===== src/rtl/ysyx_22040237_pkg.sv =====
// Shared types and constants for the ysyx_22040237 instruction fetch unit.
// Holds the fetch FSM state encoding, the reset PC default and PC helper functions.
package ysyx_22040237_pkg;

   typedef enum logic [1:0] {
      IFU_IDLE = 2'd0,
      IFU_REQ  = 2'd1,
      IFU_WAIT = 2'd2,
      IFU_HOLD = 2'd3
   } ifu_state_e;

   localparam logic [63:0] RESET_PC_DEFAULT = 64'h0000_0000_8000_0000;
   localparam logic [31:0] INST_NOP         = 32'h0000_0013;

   // Force a fetch target onto a word boundary.
   function automatic logic [63:0] align_pc(input logic [63:0] addr);
      return addr & 64'hFFFF_FFFF_FFFF_FFFC;
   endfunction

   // Sequential next PC; wraps naturally at 2^64.
   function automatic logic [63:0] next_seq_pc(input logic [63:0] addr);
      return addr + 64'd4;
   endfunction

endpackage


===== src/rtl/ysyx_22040237_ifu.sv =====
// Instruction fetch unit: one outstanding memory request, a single-entry
// instruction holding register, and redirect handling that drops stale responses.
module ysyx_22040237_ifu
   import ysyx_22040237_pkg::*;
#(
   parameter logic [63:0] RESET_PC = RESET_PC_DEFAULT
) (
   input  logic        clk,
   input  logic        rst_n,
   output logic        mem_req_valid,
   input  logic        mem_req_ready,
   output logic [63:0] mem_req_addr,
   input  logic        mem_resp_valid,
   input  logic [31:0] mem_resp_data,
   output logic        inst_valid,
   input  logic        inst_ready,
   output logic [31:0] inst,
   output logic [63:0] inst_pc,
   input  logic        redirect_valid,
   input  logic [63:0] redirect_pc
);

   ifu_state_e  state;
   ifu_state_e  state_next;
   logic [63:0] pc;
   logic [63:0] pc_next;
   logic        discard;
   logic        discard_next;
   logic        load_inst;

   // State, PC, discard flag and instruction holding register.
   always_ff @(posedge clk or negedge rst_n) begin
      if (!rst_n) begin
         state   <= IFU_IDLE;
         pc      <= RESET_PC;
         discard <= 1'b0;
         inst    <= 32'h0000_0000;
         inst_pc <= 64'h0000_0000_0000_0000;
      end else begin
         state   <= state_next;
         pc      <= pc_next;
         discard <= discard_next;
         if (load_inst) begin
            inst    <= mem_resp_data;
            inst_pc <= pc;
         end else begin
            inst    <= inst;
            inst_pc <= inst_pc;
         end
      end
   end

   // Next-state logic; a redirect overrides every other PC update.
   always_comb begin
      state_next   = state;
      discard_next = discard;
      load_inst    = 1'b0;
      case (state)
         IFU_IDLE: begin
            state_next = IFU_REQ;
         end
         IFU_REQ: begin
            if (mem_req_ready) begin
               state_next   = IFU_WAIT;
               discard_next = redirect_valid;
            end else begin
               state_next = IFU_REQ;
            end
         end
         IFU_WAIT: begin
            if (mem_resp_valid) begin
               if (redirect_valid || discard) begin
                  state_next   = IFU_REQ;
                  discard_next = 1'b0;
               end else begin
                  state_next = IFU_HOLD;
                  load_inst  = 1'b1;
               end
            end else if (redirect_valid) begin
               discard_next = 1'b1;
            end else begin
               state_next = IFU_WAIT;
            end
         end
         IFU_HOLD: begin
            if (redirect_valid || inst_ready) begin
               state_next = IFU_REQ;
            end else begin
               state_next = IFU_HOLD;
            end
         end
         default: begin
            state_next   = IFU_IDLE;
            discard_next = 1'b0;
         end
      endcase

      if (redirect_valid) begin
         pc_next = align_pc(redirect_pc);
      end else if ((state == IFU_HOLD) && inst_ready) begin
         pc_next = next_seq_pc(pc);
      end else begin
         pc_next = pc;
      end
   end

   // Outputs decode from registered state only.
   always_comb begin
      mem_req_valid = 1'b0;
      mem_req_addr  = 64'h0000_0000_0000_0000;
      inst_valid    = 1'b0;
      case (state)
         IFU_REQ: begin
            mem_req_valid = 1'b1;
            mem_req_addr  = pc;
         end
         IFU_HOLD: begin
            inst_valid = 1'b1;
         end
         default: begin
            mem_req_valid = 1'b0;
         end
      endcase
   end

endmodule


===== config.mk =====
export PLATFORM = ihp-sg13g2
export DESIGN_NAME = ysyx_22040237_ifu
export DESIGN_NICKNAME = d
export VERILOG_FILES = /design/src/rtl/ysyx_22040237_pkg.sv /design/src/rtl/ysyx_22040237_ifu.sv
export SDC_FILE = /design/constraint.sdc
export NUM_CORES = 1
export LEC_CHECK = 0
export ABC_CLOCK_PERIOD_IN_PS = 2800
export BUFFER_PORTS_ARGS = -buffer_cell sg13g2_buf_2
export CORE_MARGIN = 25
export CORE_UTILIZATION = 50
export CTS_BUF_LIST = sg13g2_buf_2
export DETAILED_ROUTE_END_ITERATION = 10
export HOLD_SLACK_MARGIN = 0.03
export PLACE_DENSITY = 0.87
export SLEW_MARGIN = 20
export SYNTH_ARGS = -nofsm -noshare
export SYNTH_HDL_FRONTEND = slang
export SYNTH_SLANG_ARGS = --single-unit
export TNS_END_PERCENT = 1

===== constraint.sdc =====
create_clock -name clk -period 2.8 [get_ports clk]
set_input_delay 0.42 -clock clk [delete_from_list [all_inputs] [get_ports clk]]
set_output_delay 0.42 -clock clk [all_outputs]
set_load 0.02 [all_outputs]

Word-level counts from Yosys, hierarchy flattened
Cells that the tools add are included.
W data, S select, Z words.

operators by class
  reductions and logical operators = 7
  muxes and demuxes = 19
  eq/ne operators = 7
  add/subtract/negate cells = 1

operators with widths
  cell                     count
  $mux W64                 3
  $add A64 B3 Y64 const B  1
  $mux W2                  5
  $mux W1                  9
  $ne A3 B3 Y1 const B     3
  $pmux W2 S4              1
  $eq A2 B2 Y1 const B     2
  $reduce_and A4 Y1        1
  $reduce_bool A2 Y1       2
  $eq A2 B1 Y1 const B     1
  $logic_not A2 Y1         1
  $logic_or A1 B1 Y1       2
  $ne A2 B2 Y1 const B     1
  $pmux W1 S2              1
  $logic_and A1 B1 Y1      1

word-level totals
  register bits = 163

Logic depth before layout (Yosys ltp)
Gate-level depths: netlist of the first run.

  depth in word-level cells = 4
  gate-level depth with buffers = 9
  gate-level depth less buffers = 5

Least setup slack after synthesis of the first run
Ideal clock, no wire load.

  kind = input-to-reg
  start point = in inst_ready
  end point = reg pc[49]
  setup slack = 1.374 ns
  stages on the path = 8
  path buffers = 3
  library setup time = 0.126 ns
  arrival time = 1.300 ns
  cell sequence = and4_1 buf_2 nand4_1 buf_1 buf_4 nor4_1 xnor2_1 o21ai_1

on the way
  longest elaborated chain between the ends = 2

ends and longest elaborated chain
  what                                 RTL line                  source
  start: declaration                   ysyx_22040237_ifu.sv:16   input logic inst_ready,
  $logic_and A1 B1 Y1                  ysyx_22040237_ifu.sv:100  end else if ((state == IFU_HOLD) && inst_ready) begin
  $reduce_bool A2 Y1 (no source line)  n/a
  end signal: assignment               ysyx_22040237_ifu.sv:41   pc <= pc_next;
  end: declaration                     ysyx_22040237_ifu.sv:25   logic [63:0] pc;

Every way passes these cells.
A chain may end at the register's enable or synchronous reset.

Worst setup path in the final report of the first run
  start point = reg state[0]
  end point = out mem_req_addr[30]

on the way
  longest elaborated chain between the ends = 2

ends and longest elaborated chain
  what                      RTL line                  source
  start: declaration        ysyx_22040237_ifu.sv:23   ifu_state_e state;
  start signal: assignment  ysyx_22040237_ifu.sv:40   state <= state_next;
  $eq A2 B1 Y1              ysyx_22040237_ifu.sv:112  case (state)
  $mux W64                  ysyx_22040237_ifu.sv:112
  end: declaration          ysyx_22040237_ifu.sv:12   output logic [63:0] mem_req_addr,

Every way passes these cells.

==> summary.md, run 1 <==
| Metric | Value |
|---|---|
| Worst-margin pin slew | `0.354 ns` |
| Reg area | `7790 sq um` |
| H-tree depth | `5` |
| Synth Instances | `778` |
| Cell variety after synth | `33` |
| Highest fanout seen on the critical path | `8` |
| Pre-antenna DRT Iters | `5` |
| Hold Buf Count CTS | `0` |
| R2R Path Start | `pc[16]` |
| Reg-to-reg endpoint | `pc[48]` |
| Power per cell area | `417 nW/um^2` |
| Final hold vios | `0` |
| DR vias | `6,647` |
| Final core utilization | `around three fifths` |
| Mapped cell area | `14,700 sq um` |
| Die Y | `221 um` |
| Yosys Warn Count | `1` |
| Final setup vio count | `0` |
| Post-CTS setup buffers | `0` |
| Initial Utilization | `between 50% and 60%` |
| Endpoint class of the critical path | `output pin` |
| Post-synthesis compound-gate area fraction | `5.27%` |
| Fmax | `0.434 GHz` |
| Synth Flop Type | `dfrbpq_1` |
| DR vias/cell | `6.04` |
| First-pass GRT wire length | `slightly above 50,000 um` |
| Max-fanout violation count | `1` |
| Post-Route WL | `roughly 35,000 um` |
| Worst clock skew | `roughly 0.022 ns` |
| Worst setup SP type | `flop` |
| Crit path from | `state[0]` |
| Commonest cells after routing, fill and taps aside | `buf_2 (308), dfrbpq_1 (159), buf_1 (91)` |
| Fin crit period | `2.31 ns` |
| Main combinational cell family by area after synthesis | `simple AND/OR/NAND/NOR gates` |
| Critical Path Max Stage Delay | `0.31 ns` |
| Largest net degree at the start of global routing | `17` |
| Clock transition at the registers of the reported paths | `0.07 ns` |
| I/O pin count | `roughly 260` |
| Crit Path Class | `reg2out` |
| Final Instance Count excl. Fillers | `1,101` |
| Syn Area/Cell | `18.8 sq um` |
| Final Cycle Share | `82.4%` |
| Failing checks | `fanout limit` |
| DP HPWL | `28,500 um` |
| Post-synthesis simple-gate area fraction | `between 20% and 30%` |
| Number of global-route vias before repair | `6,760` |
| R2R Setup Slk | `slightly below 1 ns` |
| Ratio of cells with drive above 1 in the final layout | `roughly 29%` |
| Max-Slew Margin vs Limit | `85.9%` |
| CTS root buf | `buf_2` |
| Worst-Skew Late Latency | `0.45 ns` |
| Area Growth Syn to Fin | `18.3%` |
| MaxCap Viol Count | `0` |
| Initial DRC Count | `318` |
| Post-DRT Antenna Nets | `0` |
| Worst path bufs/invs | `4` |
| Grt total ovfl | `0` |
| Gr usage total | `9.30%` |
| Post-synthesis mux area share | `10.6%` |
| Antenna violations before repair | `0` |
| Multi-input logic area | `around 6000 sq um` |
| Setup TNS | `0 ns` |
| Leading cell type in the layout, fill and taps excluded | `buf_2` |
| CP Cell Sequence | `inv_1 -> nor2_1 -> buf_1 -> buf_1 -> and2_1 -> buf_2` |
| Clock sink total | `159` |
| Row count | `44` |
| CP dominant cell by count | `buf_1` |
| Core region area | `between 20,000 and 30,000 sq um` |
| Ant. Diodes | `0` |
| Flops & latches, synth | `159` |
| Reg2reg path depth | `7` |
| Dpl cells | `1,051` |
| Maximum vdd ir drop | `9.62 mV` |
| Die ar. | `a little under 50,000 sq um` |
| Levels on crit path | `6` |
| Seq/Total Area, Yosys | `53.1%` |
| Nets | `1,204` |
| IO Port Bufs | `257` |
| N_taps | `0` |
| Gp weighted congestion | `around 0.6` |
| Worst EP arrival | `around 1.9 ns` |
| DIE WIDTH | `between 200 and 250 um` |
| Cell family with most CP delay | `buffers and inverters` |
| Xor/xnor share of the synthesized area | `4.56%` |
| Class of the worst hold path | `in2reg` |
| Leak | `788 nW` |
| Hold Path Origin | `redirect_pc[43]` |
| RSZ-0062 raised after global routing | `false` |
| Clock buffer depth | `3` |
| Slowest CP cell | `nor2_1` |
| Max Slew Vio Count | `0` |
| Worst setup endpoint | `mem_req_addr[30]` |
| Drt wl/cell | `about 32 um` |
| CTS buffer count | `49` |
| CTS tree | `built` |
| # fillers | `between 1,000 and 1,500` |
| Req. time, crit path | `2.38 ns` |
| Status | `finished with violations` |
| Residual DRC count | `0` |
| Cts repair resizes | `0` |
[registers in the layout (all words and copies together) (netlist names)]
register and count:
pc 62, state 2, discard 1, inst_pc 62, inst 32
[how the worst min path moves through the flow]
stage                        endpoint  slack [ns]  depth (start not counted)
after floorplan           inst_pc[31]        0.29                          1
after global placement    inst_pc[15]        0.27                          2
after detailed placement  inst_pc[52]        0.28                          2
after CTS                      pc[40]        0.12                          3
after global routing           pc[40]        0.08                          3
final                          pc[43]        0.13                          3
[kinds of logic (layout without fill, tap and decap cells)]
logic type	after synthesis	in the layout
simple gates	309	309
xor+xnor	46	46
buf+inv	94	414
compound gates	83	83
mux	86	86
flops	159	159
other cells	1	4
[layer usage]
metal / track usage (%) / wire (um) / vias up
Metal1: - / - / 3447
Metal3: 15.0 / 15700 / 162
Metal5: 0 / 0 / -
Metal4: 0.299 / 1050 / 0
Metal2: 22.7 / 18200 / 3038
[area by class of cell]
class | instances | area share, %
Multi-Input combinational cell | 524 | 34.5
Clock inverter | 1 | 0.0314
Clock buffer | 49 | 2.56
Inverter | 14 | 0.440
Timing Repair Buffer | 350 | 17.4
Sequential cell | 159 | 44.9
Tie cell | 4 | 0.167
[cells in the mapped netlist (2+ instances only)]
master | n | area [sq um]
xnor2_1 | 28 | 406
or2_1 | 2 | 18.1
o21ai_1 | 71 | 644
buf_1 | 47 | 341
or4_1 | 9 | 131
a21oi_1 | 3 | 27.2
nand3_1 | 41 | 372
inv_1 | 14 | 76.2
nor4_2 | 11 | 240
a22oi_1 | 8 | 86.8
buf_8 | 4 | 94.3
and3_1 | 5 | 63.5
buf_2 | 21 | 191
nand2_1 | 81 | 588
buf_4 | 4 | 58.1
nor2b_1 | 14 | 127
nand4_1 | 23 | 250
nor3_1 | 25 | 227
mux2_1 | 86 | 1560
buf_16 | 2 | 90.7
xor2_1 | 18 | 261
nor2_1 | 11 | 79.8
nor4_1 | 11 | 120
and4_1 | 13 | 189
dfrbpq_1 | 159 | 7790
and2_1 | 60 | 544
[power by group]
group | total (mW) | switching (mW) | internal (mW)
combinational | 2.13 | 1.20 | 0.928
clock | 0.878 | 0.531 | 0.346
sequential | 4.23 | 0.282 | 3.95
[worst reg2reg max path, delay by kind of cell, from the launching register on]
| kind | cells | stage delay [ns] |
|---|---|---|
| AND/OR/NAND/NOR | 3 | 0.81 |
| buffers and inverters | 2 | 0.44 |
| flip-flops | 1 | 0.28 |
| XOR/XNOR | 1 | 0.12 |
| AO/OA/AOI/OAI | 1 | 0.06 |
[metrics by stage]
step           hold WS, ns  total power, mW  area [sq um]  setup slack, ns
3_3_place_gp         0.272             6.38         16900            0.818
4_1_cts              0.116             7.28         17300            0.412
6_report             0.135             7.23         17300            0.494
5_1_grt             0.0765             7.56         17300            0.205
3_5_place_dp         0.275             6.43         16900            0.794
2_1_floorplan        0.292             5.44         14700             1.37
Note: power is estimated with default switching activity, not from simulation.
==> run 2, diff against run 1 <==
Settings changed: ABC_AREA set to 1, ABC_CLOCK_PERIOD_IN_PS 2800 to 2200, PLACE_DENSITY 0.87 to 0.88.
Clock period 2.8 ns to 2.2 ns, I/O delays scaled along.
==> summary.md, run 2 <==
| Metric | Value |
|---|---|
| Synth Instances | `914 (+17%)` |
| Reg-to-reg endpoint | `pc[50]` |
| Syn Area/Cell | `15.8 sq um (-16%)` |
| CP dominant cell by count | `nor3_2` |
| Clock network power share | `11.1% (-1.0 points)` |
| Initial DRC Count | `532 (+67%)` |
| DR WL Metal4 | `1610 um (+54%)` |
| CTS root buf | `buf_2` |
| Metal2 Wirelength | `20,600 um (+13%)` |
| Class of the worst hold path | `in2reg` |
| DR vias | `8,029 (+21%)` |
| Combinational Power Share | `33.6% (+4.2 points)` |
| Yosys Warn Count | `1 (unchanged)` |
| Antenna violations before repair | `0 (unchanged)` |
| Max-fanout violation count | `1 (unchanged)` |
| Drt wl/cell | `29.2 um (-8.2%)` |
| Pre-antenna DRT Iters | `5 (unchanged)` |
| Cell variety after synth | `27 (-18%)` |
| Seq/Total Area, Yosys | `54.1% (+0.96 points)` |
| Req. time, crit path | `2.50 ns (+0.12 ns)` |
| Post-Route WL | `39,100 um (+12%)` |
| Cell with the most instances after synthesis | `dfrbpq_1` |
| Worst-margin pin slew | `0.334 ns (-0.0203 ns)` |
| Failing checks | `fanout limit, setup timing` |
| Setup TNS | `-0.914 ns (-0.914 ns)` |
| DIE WIDTH | `220 um (-0.69%)` |
| Crit Path Class | `reg2reg` |
| Slowest CP cell | `dfrbpq_2` |
| Number of global-route vias before repair | `7,712 (+14%)` |
| Status | `finished with violations` |
| Maximum vdd ir drop | `4.91 mV (-49%)` |
| # fillers | `1,368 (-7.1%)` |
| Mapped cell area | `14,400 sq um (-1.8%)` |
| Endpoint class of the critical path | `flop` |
| Worst setup SP type | `flop` |
| Switching power total | `3.22 mW (+60%)` |
| Largest cells by area after synthesis | `dfrbpq_1 (54%), o21ai_1 (7.6%), nand2_1 (6.9%)` |
| Die ar. | `48,300 sq um (-1.4%)` |
| Post-synthesis compound-gate area fraction | `14.5% (+9.2 points)` |
| Nets | `1,443 (+20%)` |
| R2R Path Start | `pc[3]` |
| Max-Slew Margin vs Limit | `86.7% (+0.81 points)` |
| Ant. Diodes | `0 (unchanged)` |
| Leak | `724 nW (-8.1%)` |
| Top flop regs | `inst_pc (62), pc (62), inst (32)` |
| Post-CTS setup buffers | `0 (unchanged)` |
| DP HPWL | `29,900 um (+4.7%)` |
| IO Port Bufs | `257 (unchanged)` |
| R2R Setup Slk | `-0.10 ns (-1.09 ns)` |
| Final Instance Count excl. Fillers | `1,340 (+22%)` |
| Highest fanout seen on the critical path | `5 (-3)` |
| Power per cell area | `550 nW/um^2 (+32%)` |
| Worst clock skew | `0.0256 ns (+0.00313 ns)` |
| DR vias/cell | `5.99 (-0.75%)` |
| Post-synthesis mux area share | `4.03% (-6.6 points)` |
| Total power after layout | `10.2 mW (+41%)` |
| Area Growth Syn to Fin | `28.7%` |
| Synth Flop Type | `dfrbpq_1` |
| Gp weighted congestion | `0.591 (+0.56%)` |
| Grt total ovfl | `0 (unchanged)` |
| Post-synth top cells | `dfrbpq_1 (159), nand2_1 (137), o21ai_1 (120), inv_1 (99), nor2_1 (92)` |
| Largest net degree at the start of global routing | `17 (unchanged)` |
| Dpl cells | `1,251 (+19%)` |
| Commonest cells after routing, fill and taps aside | `buf_2 (318), dfrbpq_1 (157), nand2_1 (137)` |
| RSZ-0062 raised after global routing | `true` |
| Die Y | `220 um (-0.69%)` |
| Largest area contributor in the netlist | `dfrbpq_1` |
| Fin Hold WS | `0.0972 ns (-0.0374 ns)` |
| Residual DRC count | `0 (unchanged)` |
| Fmax | `0.434 GHz` |
| Hold path depth | `2 (-1)` |
| H-tree depth | `5 (unchanged)` |
| Clock sink total | `159 (unchanged)` |
| Gr usage total | `9.75% (+0.46 points)` |
| Worst Hold End | `inst[17]` |
| First-pass GRT wire length | `54,000 um (+6.0%)` |
| CTS tree | `built` |
| Final worst slack | `-0.102 ns (-0.597 ns)` |
| Clock buffer depth | `3 (unchanged)` |
| Max Slew Vio Count | `0 (unchanged)` |
| Clock transition at the registers of the reported paths | `0.06 ns (about the same)` |
| Switching portion of total power | `31.6% (+3.8 points)` |
| Top Metal Used | `Metal5` |
| Pint | `6.96 mW (+33%)` |
| Ratio of cells with drive above 1 in the final layout | `25.9% (-3.2 points)` |
| Core region area | `28,100 sq um (-0.85%)` |
| Critical Path Max Stage Delay | `0.20 ns (-0.11 ns)` |
| Final setup vio count | `17 (+17)` |
| Flops & latches, synth | `159 (unchanged)` |
| MaxCap Viol Count | `0 (unchanged)` |
| Row count | `44 (unchanged)` |
| Final hold vios | `0 (unchanged)` |
| Xor/xnor share of the synthesized area | `2.02% (-2.5 points)` |
| Final Cycle Share | `105%` |
| N_taps | `0 (unchanged)` |
| Main combinational cell family by area after synthesis | `simple AND/OR/NAND/NOR gates` |
| DR WL Metal3 | `16,800 um (+6.9%)` |
| Post-DRT Antenna Nets | `0 (unchanged)` |
| I/O pin count | `264 (unchanged)` |
| Worst EP arrival | `2.60 ns (+0.71 ns)` |
| CP Cell Sequence | `nand3_1 -> nor3_2 -> nand4_1 -> nor3_2 -> nand4_1 -> buf_2 -> nor3_2 -> nand4_1 -> nor3_2 -> buf_2 -> inv_2 -> nor3_2 -> buf_2 -> nand3_1 -> nand2_1 -> nand3_1 -> a22oi_1` |
| Sequential share of power | `55.4% (-3.1 points)` |
| CTS buffer count | `49 (unchanged)` |
| Post-synthesis simple-gate area fraction | `18.7% (-1.7 points)` |
| Leading cell type in the layout, fill and taps excluded | `buf_2` |
| Post-synth top area share | `54.1% (+0.96 points)` |
| Initial Utilization | `51.2% (-0.48 points)` |
| Worst-Skew Late Latency | `0.45 ns (about the same)` |
| Reg2reg path depth | `17 (+10)` |
| Hold Path Origin | `mem_resp_data[17]` |
| Fin crit period | `2.30 ns` |
run 2: worst max-delay path by stage:
| stage | from | to | slack [ns] | depth (start not counted) |
|---|---|---|---|---|
| floorplan | pc[4] | pc[61] | -0.05 | 16 |
| global placement | pc[4] | pc[62] | -0.02 | 17 |
| detailed placement | pc[4] | pc[62] | -0.16 | 17 |
| CTS | pc[3] | pc[50] | -0.08 | 17 |
| global route | pc[3] | pc[63] | -0.31 | 18 |
| finish | pc[3] | pc[50] | -0.10 | 17 |
run 2: layout make-up:
cell class,instances,area [sq um],share of cell area [%]
sequential,159,7790,42.1
multi-input combinational,598,5690,30.7
timing repair buffer,429,4010,21.6
inverter,100,552,2.98
clock buffer,49,445,2.40
tie,4,29.0,0.157
clock inverter,1,5.44,0.0294
run 2: metal layers:
metal | vias to the layer above | GRT usage [%]
Metal3 | 258 | 15.6
Metal1 | 4022 | -
Metal2 | 3745 | 24.3
Metal5 | - | 0
Metal4 | 4 | 0.0456
run 2: timing repair:
action	4_1_cts	5_1_grt
cloned	0	0
pin swaps	0	1
resized for setup	9	7
setup endpoints to repair	20	33
hold endpoints to repair	0	39
hold buffers	0	39
run 2: power by group through the flow:
stage / Combinational, mW / Sequential, mW / Clock (mW)
after floorplan: 1.46 / 5.99 / 0
after global placement: 3.27 / 5.64 / 0
after detailed placement: 3.35 / 5.68 / 0
after CTS: 3.37 / 5.62 / 1.12
after global routing: 3.71 / 5.70 / 1.26
final: 3.42 / 5.64 / 1.13
run 2: kinds of logic (layout without fill, tap and decap cells):
group	Yosys count	in the layout
simple gates	329	329
compound gates	217	217
flops	159	159
buf+inv	156	579
mux	32	32
xor+xnor	20	20
other cells	1	4
run 2: critical path: cells and delay by family, from the launching register on:
kind | cells | cell delay, ns
AO/OA/AOI/OAI | 1 | 0.09
buffers and inverters | 4 | 0.43
flip-flops | 1 | 0.20
AND/OR/NAND/NOR | 12 | 1.45
run 2: per-stage QoR:
step	area, sq um	util (%)	setup slack [ns]
after floorplan	14400	-	-0.0514
after global placement	17400	61.8	-0.0246
after detailed placement	17400	61.8	-0.163
after CTS	17900	63.5	-0.0781
after global routing	18500	65.9	-0.313
final	18500	65.9	-0.102
==> run 3, diff against run 2 <==
Settings changed: SKIP_LAST_GASP set to 1.
==> summary.md, run 3 (synthesis results as in run 2) <==
| Metric | Value |
|---|---|
| Status | `finished with violations` |
| Failing checks | `fanout limit, setup timing` |
| Clock sink total | `159 (unchanged)` |
| Final hold vios | `0 (unchanged)` |
| Pre-antenna DRT Iters | `5 (unchanged)` |
| N_taps | `0 (unchanged)` |
| Post-DP Area | `17,400 sq um (unchanged)` |
| Worst-Skew Late Latency | `0.46 ns (about the same)` |
| Max-fanout violation count | `1 (unchanged)` |
| Clock transition at the registers of the reported paths | `0.08 ns (+0.02 ns)` |
| CTS root buf | `buf_2` |
| Final Cycle Share | `108% (+3.1 points)` |
| First-pass GRT wire length | `54,000 um (about the same)` |
| Gp weighted congestion | `0.591 (unchanged)` |
| DIE WIDTH | `220 um (unchanged)` |
| Fin Hold WS | `0.0776 ns (-0.0196 ns)` |
| Area Growth Syn to Fin | `28.4%` |
| Pre-CTS setup slack | `-0.163 ns (unchanged)` |
| MaxCap Viol Count | `0 (unchanged)` |
| Initial Utilization | `51.2% (unchanged)` |
| Reg area | `7790 sq um (about the same)` |
| Die Y | `220 um (unchanged)` |
| I/O pin count | `264 (unchanged)` |
| Final setup vio count | `21 (+4)` |
| RSZ-0062 raised after global routing | `true` |
| Leading cell type in the layout, fill and taps excluded | `buf_2` |
| Gr usage total | `9.75% (unchanged)` |
| DR vias/cell | `6.02 (+0.40%)` |
| Initial DRC Count | `546 (+2.6%)` |
| Maximum vdd ir drop | `5.39 mV (+9.9%)` |
| Post-route cell area | `18,500 sq um (-0.23%)` |
| Power per cell area | `551 nW/um^2 (+0.20%)` |
| Final worst slack | `-0.171 ns (-0.0690 ns)` |
| Setup TNS | `-2.15 ns (-1.24 ns)` |
| CTS tree | `built` |
| Endpoint class of the critical path | `flop` |
| Drt wl/cell | `29.3 um (+0.47%)` |
| Clock buffer depth | `3 (unchanged)` |
| Worst setup SP type | `flop` |
| Nets | `1,445 (+0.14%)` |
| Residual DRC count | `0 (unchanged)` |
| Worst clock skew | `0.0366 ns (+0.0111 ns)` |
| # fillers | `1,379 (+0.80%)` |
| Fin crit period | `2.37 ns (+0.0690 ns)` |
| Class of the worst hold path | `in2reg` |
| DR vias | `8,073 (+0.55%)` |
| Req. time, crit path | `2.50 ns (about the same)` |
| H-tree depth | `5 (unchanged)` |
| Max-Slew Margin vs Limit | `87.6% (+0.94 points)` |
| Multi-input logic area | `5650 sq um (-0.76%)` |
| Worst-margin pin slew | `0.310 ns (-0.0235 ns)` |
| Ratio of cells with drive above 1 in the final layout | `24.8% (-1.1 points)` |
| Post-Route WL | `39,300 um (+0.62%)` |
| Highest fanout seen on the critical path | `5 (unchanged)` |
| Largest net degree at the start of global routing | `17 (unchanged)` |
| CTS buffer count | `49 (unchanged)` |
| Commonest cells after routing, fill and taps aside | `buf_2 (316), dfrbpq_1 (159), nand2_1 (137)` |
| Grt total ovfl | `0 (unchanged)` |
| Top flop regs | `inst_pc (62), pc (62), inst (32)` |
| Number of global-route vias before repair | `7,712 (unchanged)` |
| Max Slew Vio Count | `0 (unchanged)` |
| Crit Path Class | `reg2reg` |
| Fmax | `0.422 GHz (-2.9%)` |
| Die ar. | `48,300 sq um (unchanged)` |
| Antenna violations before repair | `0 (unchanged)` |
| IO Port Bufs | `257 (unchanged)` |
| Worst EP arrival | `2.67 ns (+0.07 ns)` |
| Ant. Diodes | `0 (unchanged)` |
| DP HPWL | `29,900 um (unchanged)` |
| Post-DRT Antenna Nets | `0 (unchanged)` |
| Leak | `724 nW (about the same)` |
| Core region area | `28,100 sq um (unchanged)` |
| Row count | `44 (unchanged)` |
| Total power after layout | `10.2 mW (about the same)` |
run 3: cell types whose count changed in the layout (fill, tap and decap cells not counted), sizes merged:
cell  previous run  this run
buf            439       441
run 3: metal layers:
layer	GRT usage, %	wire (um)	part of all wire, %	vias to the layer above
Metal1	-	-	-	4024
Metal2	24.3	20700	53	3778
Metal3	15.6	16800	43	267
Metal4	0.0456	1870	4.8	4
Metal5	0	10	0.025	-
run 3: worst paths after layout:
| kind | start | end | slack, ns | cells past startpoint |
|---|---|---|---|---|
| max in group asynchronous | rst_n | inst[10] | 1.29 | 4 |
| setup / recovery | pc[4] | pc[45] | -0.17 | 17 |
| hold / removal | mem_resp_data[17] | inst[17] | 0.08 | 2 |
| hold reg to reg | inst_pc[14] | inst_pc[14] | 0.30 | 2 |
| setup reg to reg | pc[4] | pc[45] | -0.17 | 17 |
| min in group asynchronous | rst_n | inst_pc[58] | 0.32 | 2 |
run 3: critical path, stage by stage (launching register included):
cell	delay, ns
dfrbpq_1	0.21
nand3_1	0.14
nor3_2	0.12
nand4_1	0.16
nor3_2	0.17
nand4_1	0.14
buf_1	0.12
nor3_2	0.11
nand4_1	0.16
nor3_2	0.14
buf_1	0.14
inv_1	0.07
nor3_2	0.10
buf_2	0.13
inv_1	0.07
o21ai_1	0.09
nand3_1	0.08
a22oi_1	0.09
run 3: timing repair:
action | CTS | global route
setup buffers | 0 | 2
endpoints found under the hold margin | 0 | 39
pin swaps | 0 | 2
hold buffers | 0 | 39
resized for setup | 1 | 0
setup endpoints to repair | 20 | 34
run 3: cell type report:
type,instances,area share [%]
sequential,159,42.1
timing repair buffer,431,21.8
inverter,100,2.95
tie,4,0.157
multi-input combinational,598,30.6
clock inverter,1,0.0294
clock buffer,49,2.41
run 3: power breakdown:
part	switching [mW]	internal, mW	total [mW]
clock network	0.702	0.441	1.14
registers	0.401	5.24	5.64
logic	2.12	1.28	3.40
run 3: metrics by stage:
stage,util [%],instances
floorplan,-,917
global placement,61.8,1251
detailed placement,61.8,1251
CTS,63.4,1301
global route,65.8,1342
finish,65.8,1342
